## config.mk

```make
export PLATFORM = ihp-sg13g2
export DESIGN_NAME = axil_dma_arb_flat
export DESIGN_NICKNAME = d
export VERILOG_FILES = /design/src/rtl/axil_dma_arb_if.sv /design/src/rtl/axil_dma_arb.sv /design/src/flat_wrapper.sv
export SDC_FILE = /design/constraint.sdc
export NUM_CORES = 1
export LEC_CHECK = 0
export BUFFER_PORTS_ARGS = -buffer_cell sg13g2_buf_4
export CELL_PAD_IN_SITES_DETAIL_PLACEMENT = 1
export CELL_PAD_IN_SITES_GLOBAL_PLACEMENT = 1
export CORE_AREA = 30 30 232 235
export CTS_CLUSTER_DIAMETER = 60
export CTS_CLUSTER_SIZE = 8
export DETAILED_ROUTE_END_ITERATION = 12
export DIE_AREA = 0 0 262 265
export PLACE_DENSITY = 0.92
export SLEW_MARGIN = 20
export SYNTH_ARGS = -nofsm -noshare
export SYNTH_HDL_FRONTEND = slang
export SYNTH_SLANG_ARGS = --single-unit
```

## constraint.sdc

```tcl
create_clock -name i_clk -period 2.39 [get_ports i_clk]
set_clock_uncertainty 0.15 [all_clocks]
set_input_delay 0.239 -clock i_clk [delete_from_list [all_inputs] [get_ports i_clk]]
set_output_delay 0.239 -clock i_clk [all_outputs]
set_load 0.005 [all_outputs]
```

## src/rtl/axil_dma_arb_if.sv

```systemverilog
// AXI-lite bus bundle for the arbiter's shared downstream DMA port.
//   master modport : drives AW/W/AR channels and B/R ready
//   slave  modport : drives AW/W/AR ready and B/R responses
interface axil_intf #(
  parameter int unsigned ADDR_W = 32,
  parameter int unsigned DATA_W = 32
);
  localparam int unsigned STRB_W = DATA_W / 8;

  logic              awvalid;
  logic              awready;
  logic [ADDR_W-1:0] awaddr;
  logic [2:0]        awprot;
  logic              wvalid;
  logic              wready;
  logic [DATA_W-1:0] wdata;
  logic [STRB_W-1:0] wstrb;
  logic              bvalid;
  logic              bready;
  logic [1:0]        bresp;
  logic              arvalid;
  logic              arready;
  logic [ADDR_W-1:0] araddr;
  logic [2:0]        arprot;
  logic              rvalid;
  logic              rready;
  logic [DATA_W-1:0] rdata;
  logic [1:0]        rresp;

  modport master (
    output awvalid, awaddr, awprot, wvalid, wdata, wstrb, bready,
           arvalid, araddr, arprot, rready,
    input  awready, wready, bvalid, bresp, arready, rvalid, rdata, rresp
  );

  modport slave (
    input  awvalid, awaddr, awprot, wvalid, wdata, wstrb, bready,
           arvalid, araddr, arprot, rready,
    output awready, wready, bvalid, bresp, arready, rvalid, rdata, rresp
  );
endinterface

```

## src/rtl/axil_dma_arb.sv

```systemverilog
// Round-robin arbiter merging NUM_CH AXI-lite DMA requesters onto one
// downstream AXI-lite master. Writes and reads are arbitrated by independent
// FSMs, each allowing a single outstanding transaction.
//   i_clk, i_rst        : clock, asynchronous active-high reset
//   s_aw*/s_w*/s_b*     : per-channel write ports, channel k at [k*W +: W]
//   s_ar*/s_r*          : per-channel read ports, channel k at [k*W +: W]
//   m_dma_axil          : shared downstream AXI-lite master
//   o_wr_gnt/o_rd_gnt   : one-hot current grant, 0 while idle
module axil_dma_arb #(
  parameter int unsigned NUM_CH = 4,
  parameter int unsigned ADDR_W = 32,
  parameter int unsigned DATA_W = 32
) (
  input  logic                           i_clk,
  input  logic                           i_rst,
  input  logic [NUM_CH-1:0]              s_awvalid,
  output logic [NUM_CH-1:0]              s_awready,
  input  logic [NUM_CH*ADDR_W-1:0]       s_awaddr,
  input  logic [NUM_CH*3-1:0]            s_awprot,
  input  logic [NUM_CH-1:0]              s_wvalid,
  output logic [NUM_CH-1:0]              s_wready,
  input  logic [NUM_CH*DATA_W-1:0]       s_wdata,
  input  logic [NUM_CH*(DATA_W/8)-1:0]   s_wstrb,
  output logic [NUM_CH-1:0]              s_bvalid,
  input  logic [NUM_CH-1:0]              s_bready,
  output logic [NUM_CH*2-1:0]            s_bresp,
  input  logic [NUM_CH-1:0]              s_arvalid,
  output logic [NUM_CH-1:0]              s_arready,
  input  logic [NUM_CH*ADDR_W-1:0]       s_araddr,
  input  logic [NUM_CH*3-1:0]            s_arprot,
  output logic [NUM_CH-1:0]              s_rvalid,
  input  logic [NUM_CH-1:0]              s_rready,
  output logic [NUM_CH*DATA_W-1:0]       s_rdata,
  output logic [NUM_CH*2-1:0]            s_rresp,
  axil_intf.master                       m_dma_axil,
  output logic [NUM_CH-1:0]              o_wr_gnt,
  output logic [NUM_CH-1:0]              o_rd_gnt
);

  localparam int unsigned STRB_W = DATA_W / 8;
  localparam int unsigned IDX_W  = (NUM_CH > 1) ? $clog2(NUM_CH) : 1;
  localparam logic [IDX_W-1:0] LAST_RST = IDX_W'(NUM_CH - 1);

  typedef enum logic [1:0] {W_IDLE, W_ADDR, W_RESP} w_state_e;
  typedef enum logic [1:0] {R_IDLE, R_ADDR, R_DATA} r_state_e;

  // Per-channel views of the flat packed ports
  logic [NUM_CH-1:0][ADDR_W-1:0] awaddr_a, araddr_a;
  logic [NUM_CH-1:0][2:0]        awprot_a, arprot_a;
  logic [NUM_CH-1:0][DATA_W-1:0] wdata_a, rdata_a;
  logic [NUM_CH-1:0][STRB_W-1:0] wstrb_a;
  logic [NUM_CH-1:0][1:0]        bresp_a, rresp_a;

  assign awaddr_a = s_awaddr;
  assign awprot_a = s_awprot;
  assign wdata_a  = s_wdata;
  assign wstrb_a  = s_wstrb;
  assign araddr_a = s_araddr;
  assign arprot_a = s_arprot;
  assign s_bresp  = bresp_a;
  assign s_rdata  = rdata_a;
  assign s_rresp  = rresp_a;

  w_state_e         w_state_q, w_state_d;
  r_state_e         r_state_q, r_state_d;
  logic [IDX_W-1:0] w_gnt_q, w_gnt_d, w_last_q, w_last_d;
  logic [IDX_W-1:0] r_gnt_q, r_gnt_d, r_last_q, r_last_d;
  logic             aw_done_q, aw_done_d, w_done_q, w_done_d;

  // First requester strictly after 'last', wrapping at NUM_CH-1
  function automatic logic [IDX_W-1:0] rr_pick(input logic [NUM_CH-1:0] req,
                                               input logic [IDX_W-1:0]  last);
    logic [IDX_W-1:0] pick;
    logic             found;
    int unsigned      idx;
    pick  = last;
    found = 1'b0;
    for (int unsigned i = 1; i <= NUM_CH; i++) begin
      idx = (32'(last) + i) % NUM_CH;
      if (!found && req[IDX_W'(idx)]) begin
        pick  = IDX_W'(idx);
        found = 1'b1;
      end
    end
    return pick;
  endfunction

  // State registers for both FSMs
  always_ff @(posedge i_clk or posedge i_rst) begin
    if (i_rst) begin
      w_state_q <= W_IDLE;
      r_state_q <= R_IDLE;
      w_gnt_q   <= '0;
      r_gnt_q   <= '0;
      w_last_q  <= LAST_RST;
      r_last_q  <= LAST_RST;
      aw_done_q <= 1'b0;
      w_done_q  <= 1'b0;
    end else begin
      w_state_q <= w_state_d;
      r_state_q <= r_state_d;
      w_gnt_q   <= w_gnt_d;
      r_gnt_q   <= r_gnt_d;
      w_last_q  <= w_last_d;
      r_last_q  <= r_last_d;
      aw_done_q <= aw_done_d;
      w_done_q  <= w_done_d;
    end
  end

  // Write FSM: AW and W may complete in either order; done flags stop re-issue
  always_comb begin
    w_state_d          = w_state_q;
    w_gnt_d            = w_gnt_q;
    w_last_d           = w_last_q;
    aw_done_d          = aw_done_q;
    w_done_d           = w_done_q;
    s_awready          = '0;
    s_wready           = '0;
    s_bvalid           = '0;
    bresp_a            = '0;
    m_dma_axil.awvalid = 1'b0;
    m_dma_axil.awaddr  = '0;
    m_dma_axil.awprot  = '0;
    m_dma_axil.wvalid  = 1'b0;
    m_dma_axil.wdata   = '0;
    m_dma_axil.wstrb   = '0;
    m_dma_axil.bready  = 1'b0;
    unique case (w_state_q)
      W_IDLE: begin
        if (|s_awvalid) begin
          w_gnt_d   = rr_pick(s_awvalid, w_last_q);
          w_last_d  = w_gnt_d;
          w_state_d = W_ADDR;
        end
      end
      W_ADDR: begin
        m_dma_axil.awvalid = s_awvalid[w_gnt_q] & ~aw_done_q;
        m_dma_axil.awaddr  = awaddr_a[w_gnt_q];
        m_dma_axil.awprot  = awprot_a[w_gnt_q];
        m_dma_axil.wvalid  = s_wvalid[w_gnt_q] & ~w_done_q;
        m_dma_axil.wdata   = wdata_a[w_gnt_q];
        m_dma_axil.wstrb   = wstrb_a[w_gnt_q];
        s_awready[w_gnt_q] = m_dma_axil.awready & ~aw_done_q;
        s_wready[w_gnt_q]  = m_dma_axil.wready & ~w_done_q;
        aw_done_d = aw_done_q | (s_awvalid[w_gnt_q] & m_dma_axil.awready);
        w_done_d  = w_done_q | (s_wvalid[w_gnt_q] & m_dma_axil.wready);
        if (aw_done_d && w_done_d) begin
          w_state_d = W_RESP;
          aw_done_d = 1'b0;
          w_done_d  = 1'b0;
        end
      end
      W_RESP: begin
        s_bvalid[w_gnt_q] = m_dma_axil.bvalid;
        bresp_a[w_gnt_q]  = m_dma_axil.bresp;
        m_dma_axil.bready = s_bready[w_gnt_q];
        if (m_dma_axil.bvalid && s_bready[w_gnt_q]) w_state_d = W_IDLE;
      end
      default: w_state_d = W_IDLE;
    endcase
  end

  // Read FSM: single AR beat, then route R back to the granted channel
  always_comb begin
    r_state_d          = r_state_q;
    r_gnt_d            = r_gnt_q;
    r_last_d           = r_last_q;
    s_arready          = '0;
    s_rvalid           = '0;
    rdata_a            = '0;
    rresp_a            = '0;
    m_dma_axil.arvalid = 1'b0;
    m_dma_axil.araddr  = '0;
    m_dma_axil.arprot  = '0;
    m_dma_axil.rready  = 1'b0;
    unique case (r_state_q)
      R_IDLE: begin
        if (|s_arvalid) begin
          r_gnt_d   = rr_pick(s_arvalid, r_last_q);
          r_last_d  = r_gnt_d;
          r_state_d = R_ADDR;
        end
      end
      R_ADDR: begin
        m_dma_axil.arvalid = s_arvalid[r_gnt_q];
        m_dma_axil.araddr  = araddr_a[r_gnt_q];
        m_dma_axil.arprot  = arprot_a[r_gnt_q];
        s_arready[r_gnt_q] = m_dma_axil.arready;
        if (s_arvalid[r_gnt_q] && m_dma_axil.arready) r_state_d = R_DATA;
      end
      R_DATA: begin
        s_rvalid[r_gnt_q] = m_dma_axil.rvalid;
        rdata_a[r_gnt_q]  = m_dma_axil.rdata;
        rresp_a[r_gnt_q]  = m_dma_axil.rresp;
        m_dma_axil.rready = s_rready[r_gnt_q];
        if (m_dma_axil.rvalid && s_rready[r_gnt_q]) r_state_d = R_IDLE;
      end
      default: r_state_d = R_IDLE;
    endcase
  end

  // Grant outputs decoded from registered state only
  always_comb begin
    o_wr_gnt = '0;
    o_rd_gnt = '0;
    if (w_state_q != W_IDLE) o_wr_gnt[w_gnt_q] = 1'b1;
    if (r_state_q != R_IDLE) o_rd_gnt[r_gnt_q] = 1'b1;
  end

endmodule

```

## src/flat_wrapper.sv

```systemverilog
// flat-port wrapper written by rule: the top's interface ports become plain ports
module axil_dma_arb_flat 
#(
  parameter int unsigned NUM_CH = 4,
  parameter int unsigned ADDR_W = 32,
  parameter int unsigned DATA_W = 32
)
  (i_clk, i_rst, s_awvalid, s_awready, s_awaddr, s_awprot, s_wvalid, s_wready, s_wdata, s_wstrb, s_bvalid, s_bready, s_bresp, s_arvalid, s_arready, s_araddr, s_arprot, s_rvalid, s_rready, s_rdata, s_rresp, o_wr_gnt, o_rd_gnt, m_dma_axil_awvalid, m_dma_axil_awaddr, m_dma_axil_awprot, m_dma_axil_wvalid, m_dma_axil_wdata, m_dma_axil_wstrb, m_dma_axil_bready, m_dma_axil_arvalid, m_dma_axil_araddr, m_dma_axil_arprot, m_dma_axil_rready, m_dma_axil_awready, m_dma_axil_wready, m_dma_axil_bvalid, m_dma_axil_bresp, m_dma_axil_arready, m_dma_axil_rvalid, m_dma_axil_rdata, m_dma_axil_rresp);
  axil_intf #(.ADDR_W(ADDR_W), .DATA_W(DATA_W)) m_dma_axil_i ();
  input  logic i_clk;
  input  logic i_rst;
  input  logic [NUM_CH-1:0] s_awvalid;
  output logic [NUM_CH-1:0] s_awready;
  input  logic [NUM_CH*ADDR_W-1:0] s_awaddr;
  input  logic [NUM_CH*3-1:0] s_awprot;
  input  logic [NUM_CH-1:0] s_wvalid;
  output logic [NUM_CH-1:0] s_wready;
  input  logic [NUM_CH*DATA_W-1:0] s_wdata;
  input  logic [NUM_CH*(DATA_W/8)-1:0] s_wstrb;
  output logic [NUM_CH-1:0] s_bvalid;
  input  logic [NUM_CH-1:0] s_bready;
  output logic [NUM_CH*2-1:0] s_bresp;
  input  logic [NUM_CH-1:0] s_arvalid;
  output logic [NUM_CH-1:0] s_arready;
  input  logic [NUM_CH*ADDR_W-1:0] s_araddr;
  input  logic [NUM_CH*3-1:0] s_arprot;
  output logic [NUM_CH-1:0] s_rvalid;
  input  logic [NUM_CH-1:0] s_rready;
  output logic [NUM_CH*DATA_W-1:0] s_rdata;
  output logic [NUM_CH*2-1:0] s_rresp;
  output logic [NUM_CH-1:0] o_wr_gnt;
  output logic [NUM_CH-1:0] o_rd_gnt;
  output wire logic [$bits(m_dma_axil_i.awvalid)-1:0] m_dma_axil_awvalid;
  output wire logic [$bits(m_dma_axil_i.awaddr)-1:0] m_dma_axil_awaddr;
  output wire logic [$bits(m_dma_axil_i.awprot)-1:0] m_dma_axil_awprot;
  output wire logic [$bits(m_dma_axil_i.wvalid)-1:0] m_dma_axil_wvalid;
  output wire logic [$bits(m_dma_axil_i.wdata)-1:0] m_dma_axil_wdata;
  output wire logic [$bits(m_dma_axil_i.wstrb)-1:0] m_dma_axil_wstrb;
  output wire logic [$bits(m_dma_axil_i.bready)-1:0] m_dma_axil_bready;
  output wire logic [$bits(m_dma_axil_i.arvalid)-1:0] m_dma_axil_arvalid;
  output wire logic [$bits(m_dma_axil_i.araddr)-1:0] m_dma_axil_araddr;
  output wire logic [$bits(m_dma_axil_i.arprot)-1:0] m_dma_axil_arprot;
  output wire logic [$bits(m_dma_axil_i.rready)-1:0] m_dma_axil_rready;
  input wire logic [$bits(m_dma_axil_i.awready)-1:0] m_dma_axil_awready;
  input wire logic [$bits(m_dma_axil_i.wready)-1:0] m_dma_axil_wready;
  input wire logic [$bits(m_dma_axil_i.bvalid)-1:0] m_dma_axil_bvalid;
  input wire logic [$bits(m_dma_axil_i.bresp)-1:0] m_dma_axil_bresp;
  input wire logic [$bits(m_dma_axil_i.arready)-1:0] m_dma_axil_arready;
  input wire logic [$bits(m_dma_axil_i.rvalid)-1:0] m_dma_axil_rvalid;
  input wire logic [$bits(m_dma_axil_i.rdata)-1:0] m_dma_axil_rdata;
  input wire logic [$bits(m_dma_axil_i.rresp)-1:0] m_dma_axil_rresp;
  assign m_dma_axil_awvalid = m_dma_axil_i.awvalid;
  assign m_dma_axil_awaddr = m_dma_axil_i.awaddr;
  assign m_dma_axil_awprot = m_dma_axil_i.awprot;
  assign m_dma_axil_wvalid = m_dma_axil_i.wvalid;
  assign m_dma_axil_wdata = m_dma_axil_i.wdata;
  assign m_dma_axil_wstrb = m_dma_axil_i.wstrb;
  assign m_dma_axil_bready = m_dma_axil_i.bready;
  assign m_dma_axil_arvalid = m_dma_axil_i.arvalid;
  assign m_dma_axil_araddr = m_dma_axil_i.araddr;
  assign m_dma_axil_arprot = m_dma_axil_i.arprot;
  assign m_dma_axil_rready = m_dma_axil_i.rready;
  assign m_dma_axil_i.awready = m_dma_axil_awready;
  assign m_dma_axil_i.wready = m_dma_axil_wready;
  assign m_dma_axil_i.bvalid = m_dma_axil_bvalid;
  assign m_dma_axil_i.bresp = m_dma_axil_bresp;
  assign m_dma_axil_i.arready = m_dma_axil_arready;
  assign m_dma_axil_i.rvalid = m_dma_axil_rvalid;
  assign m_dma_axil_i.rdata = m_dma_axil_rdata;
  assign m_dma_axil_i.rresp = m_dma_axil_rresp;
  axil_dma_arb #(.NUM_CH(NUM_CH), .ADDR_W(ADDR_W), .DATA_W(DATA_W)) u_core (.i_clk(i_clk), .i_rst(i_rst), .s_awvalid(s_awvalid), .s_awready(s_awready), .s_awaddr(s_awaddr), .s_awprot(s_awprot), .s_wvalid(s_wvalid), .s_wready(s_wready), .s_wdata(s_wdata), .s_wstrb(s_wstrb), .s_bvalid(s_bvalid), .s_bready(s_bready), .s_bresp(s_bresp), .s_arvalid(s_arvalid), .s_arready(s_arready), .s_araddr(s_araddr), .s_arprot(s_arprot), .s_rvalid(s_rvalid), .s_rready(s_rready), .s_rdata(s_rdata), .s_rresp(s_rresp), .m_dma_axil(m_dma_axil_i), .o_wr_gnt(o_wr_gnt), .o_rd_gnt(o_rd_gnt));
endmodule
```

## ihp-sg13g2_excerpts/config.mk

```make
# Excerpt of ihp-sg13g2/config.mk
# The design's config.mk overrides what is set with ?=.
export DONT_USE_CELLS += \
sg13g2_lgcp_1 \
sg13g2_sighold \
sg13g2_slgcp_1 \
sg13g2_dfrbp_2
export CORE_MARGIN ?= 17.5
export PLACE_DENSITY ?= 0.65
export MIN_ROUTING_LAYER    ?= Metal2
export MAX_ROUTING_LAYER    ?= Metal5
```

## ihp-sg13g2_excerpts/tech.lef

```lef
# Excerpt of ihp-sg13g2/lef/sg13g2_tech.lef
LAYER Metal1
  TYPE ROUTING ;
  DIRECTION HORIZONTAL ;
  PITCH 0.42 ;
  WIDTH 0.16 ;
END Metal1
LAYER Metal2
  TYPE ROUTING ;
  DIRECTION VERTICAL ;
  PITCH 0.48 ;
  WIDTH 0.20 ;
END Metal2
LAYER Metal3
  TYPE ROUTING ;
  DIRECTION HORIZONTAL ;
  PITCH 0.42 ;
  WIDTH 0.20 ;
END Metal3
LAYER Metal4
  TYPE ROUTING ;
  DIRECTION VERTICAL ;
  PITCH 0.48 ;
  WIDTH 0.20 ;
END Metal4
LAYER Metal5
  TYPE ROUTING ;
  DIRECTION HORIZONTAL ;
  PITCH 0.42 ;
  WIDTH 0.20 ;
END Metal5
# Excerpt of ihp-sg13g2/lef/sg13g2_stdcell.lef
SITE CoreSite
  CLASS CORE ;
  SIZE 0.48 BY 3.78 ;
END CoreSite
```

## ihp-sg13g2_excerpts/setRC.tcl

```tcl
# Excerpt of ihp-sg13g2/setRC.tcl
# kohm/um and pF/um, for estimates until the routed wires are extracted.
set_layer_rc -layer Metal2 -resistance 2.53519E-03 -capacitance 1.69121E-04
set_layer_rc -layer Metal3 -resistance 1.54329E-03 -capacitance 1.82832E-04
set_layer_rc -layer Metal4 -resistance 6.31424E-04 -capacitance 1.66454E-04
set_layer_rc -layer Metal5 -resistance 6.84051E-04 -capacitance 8.57431E-05
set_wire_rc -signal -resistance 2.07259E-03 -capacitance 1.73072E-04
set_wire_rc -clock -resistance 2.48603E-03 -capacitance 1.44812E-04
```

## ihp-sg13g2_excerpts/cells.lib

```liberty
/* Excerpt of the cell library that the flow read, with its values unchanged. Cells: for some kinds
   of gate, the type with the most instances after synthesis (run 1). It also covers part of the
   worst setup path after layout (run 1). Delay tables are given for some arcs of that path. Where
   several tables fit an arc's edges, the slowest sets its delay; tables that set no delay on this
   path are left out. Further tables are examples, with their first few index points only. Other
   cells, attributes and tables are omitted. */
/* ihp-sg13g2/lib/sg13g2_stdcell_typ_1p20V_25C.lib */
library (sg13g2_stdcell_typ_1p20V_25C) {
  delay_model : table_lookup;
  capacitive_load_unit (1,pf);
  leakage_power_unit : "1pW";
  time_unit : "1ns";
  voltage_unit : "1V";
  nom_temperature : 25;
  nom_voltage : 1.2;
  operating_conditions (sg13g2_stdcell_typ_1p20V_25C) {
    process : 1;
    temperature : 25;
    voltage : 1.2;
  }
  power_lut_template (POWER_7x7ds1) {
    variable_1 : input_transition_time;
    variable_2 : total_output_net_capacitance;
  }
  lu_table_template (TIMING_DELAY_7x7ds1) {
    variable_1 : input_net_transition;
    variable_2 : total_output_net_capacitance;
  }
  cell (sg13g2_and2_1) {
    area : 9.072;
    cell_leakage_power : 137.61;
    pin (X) {
      direction : "output";
      function : "(A*B)";
      timing () {
        related_pin : "B";
        timing_sense : positive_unate;
        timing_type : combinational;
        cell_fall (TIMING_DELAY_7x7ds1) {
          index_1 ("0.0186, 0.0966, 0.174, 0.3294, 0.6408, 1.263, 2.5074");
          index_2 ("0.001, 0.0234, 0.039, 0.0648, 0.108, 0.18, 0.3");
          values ( \
            "0.0614448, 0.117965, 0.153018, 0.210706, 0.306659, 0.466508, 0.732921", \
            "0.0973659, 0.155017, 0.190214, 0.247848, 0.344, 0.503835, 0.770086", \
            "0.120862, 0.179861, 0.215178, 0.272913, 0.36892, 0.528953, 0.795142", \
            "0.154212, 0.216689, 0.252002, 0.309939, 0.406068, 0.566132, 0.832455", \
            "0.199945, 0.269128, 0.304506, 0.362277, 0.458214, 0.618285, 0.88465", \
            "0.256306, 0.336777, 0.373573, 0.431159, 0.526749, 0.68673, 0.952606", \
            "0.325908, 0.424188, 0.463893, 0.524454, 0.62005, 0.77953, 1.04597" \
          );
        }
      }
    }
    pin (A) {
      direction : "input";
      capacitance : 0.00254256;
    }
    pin (B) {
      direction : "input";
      capacitance : 0.00253612;
    }
  }
  cell (sg13g2_buf_1) {
    area : 7.2576;
    pin (X) {
      direction : "output";
      function : "A";
      timing () {
        related_pin : "A";
        timing_sense : positive_unate;
        timing_type : combinational;
        cell_rise (TIMING_DELAY_7x7ds1) {
          index_1 ("0.0186, 0.0966, 0.174, 0.3294, 0.6408, 1.263, 2.5074");
          index_2 ("0.001, 0.0234, 0.039, 0.0648, 0.108, 0.18, 0.3");
          values ( \
            "0.0497009, 0.115315, 0.158891, 0.230819, 0.350969, 0.551218, 0.884669", \
            "0.0829743, 0.149228, 0.192875, 0.26469, 0.385024, 0.585176, 0.91895", \
            "0.103788, 0.170779, 0.214343, 0.286279, 0.406452, 0.606907, 0.940268", \
            "0.132908, 0.202704, 0.246186, 0.317797, 0.437829, 0.63809, 0.971759", \
            "0.172056, 0.249008, 0.292117, 0.363637, 0.483223, 0.683356, 1.01661", \
            "0.224761, 0.315172, 0.358203, 0.429152, 0.5489, 0.747993, 1.08054", \
            "0.295565, 0.406667, 0.45348, 0.525325, 0.64542, 0.845755, 1.1786" \
          );
        }
      }
    }
    pin (A) {
      direction : "input";
      capacitance : 0.00226339;
    }
  }
  cell (sg13g2_mux4_1) {
    area : 38.1024;
    cell_leakage_power : 464.975;
    pin (X) {
      direction : "output";
      function : "(A0*(!S0*!S1))+(A1*(S0*!S1))+(A2*(!S0*S1))+(A3*(S0*S1))";
      timing () {
        related_pin : "S0";
        timing_sense : negative_unate;
        timing_type : combinational;
        when : "(A2 * !A3 * S1)";
        cell_fall (TIMING_DELAY_7x7ds1) {
          index_1 ("0.0186, 0.0966, 0.174, 0.3294, 0.6408, 1.263, 2.5074");
          index_2 ("0.001, 0.0234, 0.039, 0.0648, 0.108, 0.18, 0.3");
          values ( \
            "0.194835, 0.275779, 0.316005, 0.376246, 0.473544, 0.633285, 0.898353", \
            "0.234428, 0.315231, 0.355565, 0.416041, 0.513167, 0.672991, 0.938279", \
            "0.259685, 0.3404, 0.380296, 0.440952, 0.538142, 0.697789, 0.963171", \
            "0.296848, 0.377372, 0.417106, 0.477745, 0.574825, 0.734406, 0.999884", \
            "0.352369, 0.433161, 0.472763, 0.533236, 0.630368, 0.789764, 1.05485", \
            "0.432988, 0.514317, 0.554269, 0.61458, 0.711835, 0.871289, 1.13639", \
            "0.545097, 0.628162, 0.66899, 0.729649, 0.827378, 0.987331, 1.25271" \
          );
        }
      }
      internal_power () {
        related_pin : "S1";
        rise_power (POWER_7x7ds1) {
          index_1 ("0.0186, 0.0966");
          index_2 ("0.001, 0.0234, 0.039");
          values ( \
            "0.00743647, 0.00773567, 0.00778137", \
            "0.00772987, 0.00809227, 0.00811607" \
          );
        }
      }
    }
    pin (A0) {
      direction : "input";
      capacitance : 0.0027824;
    }
    pin (A1) {
      direction : "input";
      capacitance : 0.00275974;
    }
    pin (A2) {
      direction : "input";
      capacitance : 0.00278105;
    }
    pin (A3) {
      direction : "input";
      capacitance : 0.00284281;
    }
    pin (S0) {
      direction : "input";
      capacitance : 0.00824878;
    }
    pin (S1) {
      direction : "input";
      capacitance : 0.00501805;
    }
  }
  cell (sg13g2_nand2_1) {
    area : 7.2576;
    cell_leakage_power : 81.2456;
    pin (Y) {
      direction : "output";
      function : "!(A*B)";
    }
    pin (A) {
      direction : "input";
      capacitance : 0.00288593;
    }
    pin (B) {
      direction : "input";
      capacitance : 0.00297812;
    }
  }
  cell (sg13g2_nor2_1) {
    area : 7.2576;
    cell_leakage_power : 82.9235;
    pin (Y) {
      direction : "output";
      function : "!(A+B)";
      internal_power () {
        related_pin : "B";
        rise_power (POWER_7x7ds1) {
          index_1 ("0.0186, 0.0966, 0.174");
          index_2 ("0.001, 0.0234, 0.039");
          values ( \
            "0.00214703, 0.00254861, 0.00255102", \
            "0.00206685, 0.00230515, 0.00233929", \
            "0.00221496, 0.00228389, 0.00230219" \
          );
        }
      }
    }
    pin (A) {
      direction : "input";
      capacitance : 0.00304068;
    }
    pin (B) {
      direction : "input";
      capacitance : 0.00291906;
    }
  }
}
```

Word level (Yosys, flattened, before mapping)
Index checks and enable logic that the tools add are counted.
Word-level totals
  register bits: 14
  input bits: 487
  output and inout port bits: 283
  logic and storage cells: 189
Operators by class
  $add $sub $neg: 8
  order comparisons: 12
  equal/unequal tests: 10
  multiplexer cells: 105
  bitwise gates (word level): 18
  reductions and logical operators: 28
Operator list (number)
  $mux W32: 7
  $bmux W32 S2: 3
  $and A128 B128 Y128: 1
  $mux W128: 1
  $demux W32 S2: 1
  $mux W1: 40
  $mux W4: 9
  $mux W2: 16
  $lt A2 B3 Y1 const B: 10
  $bmux W1 S2: 13
  $and A4 B4 Y4: 5
  $and A8 B8 Y8: 2
  $mux W8: 2
  $bmux W3 S2: 2
  $logic_and A1 B1 Y1: 12
  $mux W3: 4
  $ne A2 B1 Y1 const B: 6
  $pmux W2 S3: 2
  $add A2 B1 Y2 const B: 4
  $add A2 B2 Y2 const B: 4
  $bmux W4 S2: 1
  $demux W2 S2: 2
  $reduce_or A4 Y1: 2
  $and A1 B1 Y1: 6
  11 further kinds: 26

Logic depth before layout (Yosys ltp)
Gate-level depths: netlist (run 1).
  depth in word-level cells: 19
  mapped depth: 7
  depth with buffers taken out: 5

Least setup slack after synthesis (run 1)
No wires, ideal clock.
  path kind: reg-to-output
  start point: reg u_core.w_gnt_q[0]
  end point: out m_dma_axil_awaddr[10]
  data arrival time: 0.818 ns
  required time: 2.001 ns
  path slack: 1.183 ns
  stages on the path, launching flop included: 6
  buffers on the path: 3
  cell sequence: dfrbpq_1 buf_8 buf_8 buf_4 mux4_1 and2_1
Between the ends
  word-level cells in the longest chain between the ends: 3
Ends and longest elaborated chain
  start: declaration: line axil_dma_arb.sv:66  | logic [IDX_W-1:0] w_gnt_q, w_gnt_d, w_last_q, w_last_d;
  start signal: assignment: line axil_dma_arb.sv:102  | w_gnt_q <= w_gnt_d;
  $bmux W32 S2: line axil_dma_arb.sv:139  | m_dma_axil.awaddr = awaddr_a[w_gnt_q];
  $mux W32 (implied by the code): line axil_dma_arb.sv:139
  $mux W32: line axil_dma_arb.sv:129  | unique case (w_state_q)
  end: declaration: line flat_wrapper.sv:34  | output wire logic [$bits(m_dma_axil_i.awaddr)-1:0] m_dma_axil_awaddr;
Every way passes these cells. The select of a mux whose other input is x is not followed.

Final worst setup path (run 1)
  start point: reg u_core.w_gnt_q[0]
  end point: out m_dma_axil_wdata[13]
Between the ends
  word-level cells in the longest chain between the ends: 3
Ends and longest elaborated chain
  $bmux W32 S2: line axil_dma_arb.sv:142  | m_dma_axil.wdata = wdata_a[w_gnt_q];
  $mux W32 (implied by the code): line axil_dma_arb.sv:142
  $mux W32: line axil_dma_arb.sv:129
  end: declaration: line flat_wrapper.sv:37  | output wire logic [$bits(m_dma_axil_i.wdata)-1:0] m_dma_axil_wdata;
Every way passes these cells. The select of a mux whose other input is x is not followed.

Cells and area after synthesis (run 1), for the excerpt's cell types
Cells by type
  nor2_1: number 169, area of all instances 1226.5 µm²
  and2_1: number 125, area of all instances 1134.0 µm²
  mux4_1: number 111, area of all instances 4229.4 µm²
  nand2_1: number 44, area of all instances 319.3 µm²
  buf_1: number 8, area of all instances 58.1 µm²
  types not in the excerpt (28): number 167, area of all instances 2485.5 µm²
  total: number 624, area of all instances 9452.8 µm²

Worst setup path after layout (run 1), arc by arc
With extracted wires. A load is pins plus wire; the timer also models wire resistance, so a delay can differ from the table's value at that load.
Launch
  path kind: reg-to-output
  launch clock arrival: 0.1266 ns
Arcs
  dfrbpq_1: pins CLK->Q, edges rise->rise, input wire delay 0.0000 ns, input slew 0.0285 ns, output load 0.0284 pF, cell delay 0.2401 ns
  buf_1: pins A->X, edges rise->rise, input wire delay 0.0005 ns, input slew 0.1209 ns, output load 0.0663 pF, cell delay 0.2750 ns
  buf_1: pins A->X, edges rise->rise, input wire delay 0.0016 ns, input slew 0.2738 ns, output load 0.0615 pF, cell delay 0.2968 ns
  mux4_1: pins S0->X, edges rise->fall, input wire delay 0.0007 ns, input slew 0.2546 ns, output load 0.0125 pF, cell delay 0.3201 ns
  and2_1: pins B->X, edges fall->fall, input wire delay 0.0002 ns, input slew 0.0698 ns, output load 0.0080 pF, cell delay 0.1029 ns
  buf_4: pins A->X, edges fall->fall, input wire delay 0.0001 ns, input slew 0.0355 ns, output load 0.0095 pF, cell delay 0.0765 ns
At the end point
  data arrival time: 1.4412 ns
  required time: 2.0010 ns
  path slack: 0.5598 ns

==> metrics.txt, run 1 <==
Metal4 Wirelength around 2000 um; tap cell count 0; final setup violation count 0; clock-pin slew on the worst setup and hold paths ~30 ps; GRT Resource Usage Total a little over an eighth; dpl cells between 1000 and 1500; total iterations of the first detailed-routing run 4; Yosys top cell area share around 45%; number of buffers added on ports a little under 800; P_int about 4.3 mW; num rows 54; Initial Util a little under a quarter; Antenna Diode Count 0; worst path buffer plus inverter count 3; final wirelength about 75000 um; Syn Inst Count between 600 and 700; largest fanout on the critical path 8; via count 8228; worst slack at placement about 700 ps; fin worst setup slack approximately 560 ps; Fillers between 2000 and 3000; slowest stage delay, CP about 320 ps; Hold Path Class in -> reg; top cells by area, synth mux4_1, nor2_1, and2_1; Netlist Area Pre-Place between 9000 and 10000 um2; CTS resizes 0; clk sinks 14; Num CTS Buffers 3; share of layout cells above drive strength 1 between 50% and 60%; vias in the first global route between 8000 and 9000; leakage power between 1000 and 1500 nW; MaxCap Viol Count 0; clock root cell buf_8; initial antenna violation count 0; routed len/inst between 50 and 60 um; #FFs+latches synth 14; combinational share of power between 90% and 100%; fmax roughly 550 MHz; switching portion of total power between 30% and 40%; Yosys top cell by area mux4_1; drt drc 0; synthesis warning total 1; Seq pwr share approximately 7.7%; worst-skew pair later-pin latency 130 ps; post-route ant nets 0; grt total ovfl 0; H-tree Lvls 1; CP startpoint kind flip-flop; Iteration-0 DRC Markers 480; fin crit period 1830 ps; routed vias/inst 5.790; TNS Setup 0 ps; Setup CP Type reg -> out; Critical Path AT between 1000 and 1500 ps; unrepaired setup endpoints after global routing false; CP endpoint kind primary output; Clock power frac 2.1%; Area after DPL around 20000 um2; Post-CTS Hold Buffers 0; CP top delay family buffers and inverters; Crit path top cell by count buf_1; PwrDens between 300 and 400 nW/um2; Layout Nets 1910; placer congestion estimate 0.7415; slowest CP cell mux4_1; post-synthesis sequential area ratio ~7.3%; largest net degree at the start of global routing 9; Final Cycle Share about 77%; P&R area growth vs syn 115.8%; Metal2 wire length 38310 um; worst endpoint required time approximately 2000 ps; most frequent cells in the layout buf_4, nor2_1, and2_1; Post-Syn Nets roughly 1100; final hold violation count 0; Die H around 270 um; syn avg cell area approximately 15 um2; Ports 770; Max-slew headroom about 84%; Clock Path Buffers 2; die area a little under 70000 um2; P_sw 2.764 mW; DP Wirelength about 70000 um; Post-CTS Setup Bufs 0; die width 262 um; status completed; ys flop type dfrbpq_1; core area between 40000 and 50000 um2; number of max-fanout violations in the final report 0; Finished Cell Area about 20000 um2; first-pass GRT wire length ~96000 um; worst slew pin tran between 300 and 400 ps; final cell count without fillers between 1000 and 1500; maximum vdd drop approximately 5.5 mV; routed wl Metal3 between 30000 and 40000 um; crit path cell chain buf_1, buf_1, mux4_1, and2_1, buf_4; most common cell after layout, fill and taps aside buf_4; number of distinct library cells after synthesis 33; Pins Over Slew Limit 0; CTS tree done
area by class of cell:
cell class / instances / area [um2] / area share (%)
sequential: 14 / 685.8 / 3.362
clock buffer: 3 / 70.76 / 0.3469
multi-input combinational: 523 / 7684 / 37.67
timing repair buffer: 867 / 11880 / 58.25
inverter: 14 / 76.20 / 0.3736
Yosys cell counts, drive strengths merged, types with 3 or more instances:
cell    instances
a21o            3
a21oi          10
a221oi          3
a22oi           6
and2          126
buf            73
dfrbpq         14
inv            14
mux4          111
nand2          45
nand2b         12
nand3           3
nor2          171
nor2b           6
nor3            4
o21ai          12
tightest hold or removal path, delay by kind of cell:
kind,cells,cell delay (ps)
and+or+nand+nor,1,40
AOI/OAI and AO/OA,1,60
buffers and inverters,1,60
sequential cells by signal, indices dropped and copies added, names as in the netlist:
| register | count |
|---|---|
| u_core.aw_done_q | 1 |
| u_core.r_gnt_q | 2 |
| u_core.r_last_q | 2 |
| u_core.r_state_q | 2 |
| u_core.w_done_q | 1 |
| u_core.w_gnt_q | 2 |
| u_core.w_last_q | 2 |
| u_core.w_state_q | 2 |
power groups by stage:
| stage | sequential (mW) | clock [mW] | combinational [mW] |
|---|---|---|---|
| final | 0.548 | 0.148 | 6.40 |
| after global routing | 0.566 | 0.158 | 6.75 |
| after CTS | 0.551 | 0.151 | 6.41 |
| after detailed placement | 0.551 | 0 | 6.39 |
| after global placement | 0.544 | 0 | 6.25 |
| after floorplan | 0.504 | 0 | 3.81 |
final timing paths:
| path | startpoint | endpoint | slack (ps) | cells past startpoint |
|---|---|---|---|---|
| setup / recovery | u_core.w_gnt_q[0] | m_dma_axil_wdata[13] | 560 | 5 |
| hold / removal | m_dma_axil_wready | u_core.w_done_q | 160 | 3 |
| setup reg to reg | u_core.w_gnt_q[0] | u_core.w_state_q[1] | 870 | 6 |
| hold reg to reg | u_core.aw_done_q | u_core.aw_done_q | 170 | 2 |
| max in group asynchronous | i_rst | u_core.w_done_q | 1470 | 3 |
| min in group asynchronous | i_rst | u_core.r_state_q[0] | 320 | 2 |
per-layer routing:
layer   global-route usage (%)  vias up  part of all wire, %
Metal1                       -     3919                    -
Metal2                   32.41     4102                   51
Metal3                   22.24      207                   47
Metal4                  0.3508        0                  2.6
Metal5                       0        -                    0
cell families (layout without fill, tap and decap cells):
| kind of cell | after synthesis | after routing | synth area share, % |
|---|---|---|---|
| and+or+nand+nor | 375 | 375 | 32.36 |
| DFF | 14 | 14 | 7.255 |
| muxes | 111 | 111 | 44.74 |
| buffers and inverters | 87 | 884 | 11.46 |
| AOI/OAI and AO/OA | 34 | 34 | 3.721 |
| xor gates and xnor gates | 3 | 3 | 0.4607 |
stage by stage:
stage / hold WS, ps / utilization (%) / total power [mW]
finish: 159.4 / 49.57 / 7.100
global route: 156.7 / 49.57 / 7.473
CTS: 148.0 / 49.57 / 7.107
detailed placement: 165.5 / 49.40 / 6.943
global placement: 144.6 / 49.40 / 6.794
floorplan: 131.6 / - / 4.312
Power figures use the tool's default switching activity.
==> inputs of run 2 (changes only) <==
- ABC_AREA: not set -> 1
- CORE_AREA: 30 30 232 235 -> not set
- CORE_MARGIN: not set -> 30
- CORE_UTILIZATION: not set -> 20
- DIE_AREA: 0 0 262 265 -> not set
- PLACE_DENSITY: 0.92 -> 0.94
- clock period: 2.39 -> 1.7 ns (I/O delays scaled with it)
==> metrics.txt, run 2 <==
status completed; worst slack at placement 172.0 ps; total iterations of the first detailed-routing run 4; clock-pin slew on the worst setup and hold paths roughly 30 ps; Layout Utilization about half; #FFs+latches synth 14; number of max-fanout violations in the final report 0; Netlist Area Pre-Place ~8000 um2; hold endpoint u_core.r_state_q[1]; share of layout cells above drive strength 1 around half; most common cell in the netlist a22oi_1; Critical R2R Capture u_core.w_state_q[1]; fmax slightly above 600 MHz; die width 262.5 um; fin crit period 1648 ps; num rows 53; mux cell area share after synthesis 0%; Iteration-0 DRC Markers between 900 and 1000; Area after DPL ~20000 um2; worst slew pin tran between 200 and 250 ps; die area just under 70000 um2; maximum vdd drop between 10 and 15 mV; Finished Cell Area just under 20000 um2; core area just over 40000 um2; post-synthesis sequential area ratio ~8.4%; first-pass GRT wire length roughly 110000 um; Simple-Gate Fraction of Synth Area between 30% and 40%; Die H around 260 um; initial antenna violation count 0; clk sinks 14; Ports 770; dpl cells between 1500 and 2000; compound-gate portion of the synthesized area a little over two fifths; Clock Path Buffers 2; FF-to-FF setup slack about 270 ps; worst reg2reg startpoint u_core.w_gnt_q[0]; Yosys top cell by area a22oi_1; largest net degree at the start of global routing 9; Initial Util ~20%; clock root cell buf_8; final setup violation count 0; Yosys top cell area share 28.21%; grt total ovfl 0; placer congestion estimate just under 0.8; PwrDens 494.5 nW/um2; number of distinct library cells after synthesis 25; MaxCap Viol Count 0; routed vias/inst approximately 6.2; final wirelength 84280 um; Max-slew headroom 90.29%; Pins Over Slew Limit 0; worst endpoint required time between 1000 and 1500 ps; tap cell count 0; Post-Syn Nets 1340; R2R cell count 9; most common cell after layout, fill and taps aside buf_4; Worst Hold Depth 4; CP startpoint kind flip-flop; final hold violation count 0; vias in the first global route a little under 10000; final cell count without fillers roughly 1700; CP endpoint kind primary output; unrepaired setup endpoints after global routing false; number of buffers added on ports ~770; most frequent cells in the layout buf_4, a22oi_1, nor2_1; Num CTS Buffers 3; Syn Inst Count 853; Layout Nets ~2200; P&R area growth vs syn 141.0%; GRT Resource Usage Total between 10% and 20%; Commonest cells post-synth a22oi_1, nor2_1, a21oi_1; syn avg cell area between 9 and 10 um2; CTS tree done; area share of xor/xnor cells in the synthesized design less than 1%; post-route ant nets 0; largest family of logic cells by synthesized area compound AO/OA/AOI/OAI gates; Critical Path AT 1330 ps; top cells by area, synth a22oi_1, nor2_1, a21oi_1; DP Wirelength 78640 um; worst-skew pair later-pin latency around 130 ps; routed len/inst 50.23 um; HP Start m_dma_axil_rvalid; fin worst setup slack around 52 ps; drt drc 0; Final Cycle Share a little under 100%; Setup CP Type reg -> out; H-tree Lvls 1; synthesis warning total 1; leakage power about 1300 nW; via count 10430; Hold Path Class in -> reg; TNS Setup 0 ps; Antenna Diode Count 0; largest fanout on the critical path 8; ys flop type dfrbpq_1
## run 2: cell count changes after synthesis, moves of 12 or more
cell / delta
nand2_2: +13
nor2_2: +12
inv_1: +19
a21oi_1: +105
buf_1: +38
a22oi_1: +207
buf_4: -19
and2_1: -125
nor2_1: +25
mux4_1: -111
nand2_1: +62
## run 2: layer usage
layer,routed length (um),track usage (%),vias to the layer above
Metal1,-,-,4696
Metal2,40140,35.67,5230
Metal5,121,0,-
Metal3,39580,24.81,489
Metal4,4448,1.366,12
## run 2: worst max-delay path, cell delays in order (launching register included)
cell	delay, ps
dfrbpq_1	290
inv_2	60
nor2_2	200
buf_8	140
buf_1	150
a22oi_1	120
a21oi_1	110
buf_4	130
## run 2: cell families after synthesis
kind of cell | count (synthesis)
xor+xnor | 4
compound gates | 337
flops | 14
simple gates | 373
buf+inv | 125
## run 2: worst max path at each step
stage | from | end | cells after the start
6_report | u_core.w_gnt_q[0] | m_dma_axil_awaddr[13] | 7
5_1_grt | u_core.r_gnt_q[1] | s_rresp[1] | 6
4_1_cts | u_core.w_gnt_q[1] | m_dma_axil_awaddr[19] | 8
3_5_place_dp | u_core.w_gnt_q[1] | m_dma_axil_awaddr[17] | 8
3_3_place_gp | u_core.w_gnt_q[1] | m_dma_axil_awaddr[15] | 8
2_1_floorplan | u_core.r_last_q[0] | u_core.r_gnt_q[1] | 9
## run 2: repair_timing
| item | CTS | global route |
|---|---|---|
| resized for setup | 0 | 5 |
| setup buffers | 0 | 2 |
| setup endpoints to repair | 0 | 39 |
| hold buffers | 0 | 0 |
## run 2: report_power, final
group          internal, mW  switching, mW
sequential            0.671          0.140
clock                 0.131         0.0835
combinational          3.88           4.86
## run 2: final cells by class
cell class | count | area (um2)
multi-input cells | 714 | 6408
flip-flops and latches | 14 | 687.7
fillers | 3090 | 20730
repair buffers | 903 | 12330
clock buffers | 3 | 70.76
inverters | 44 | 263.1
## run 2: through the flow
step	hold slack, ps	total power [mW]
detailed placement	190.3	9.411
finish	154.0	9.770
global placement	181.6	9.072
floorplan	153.8	4.506
CTS	141.6	9.657
global route	149.8	10.43
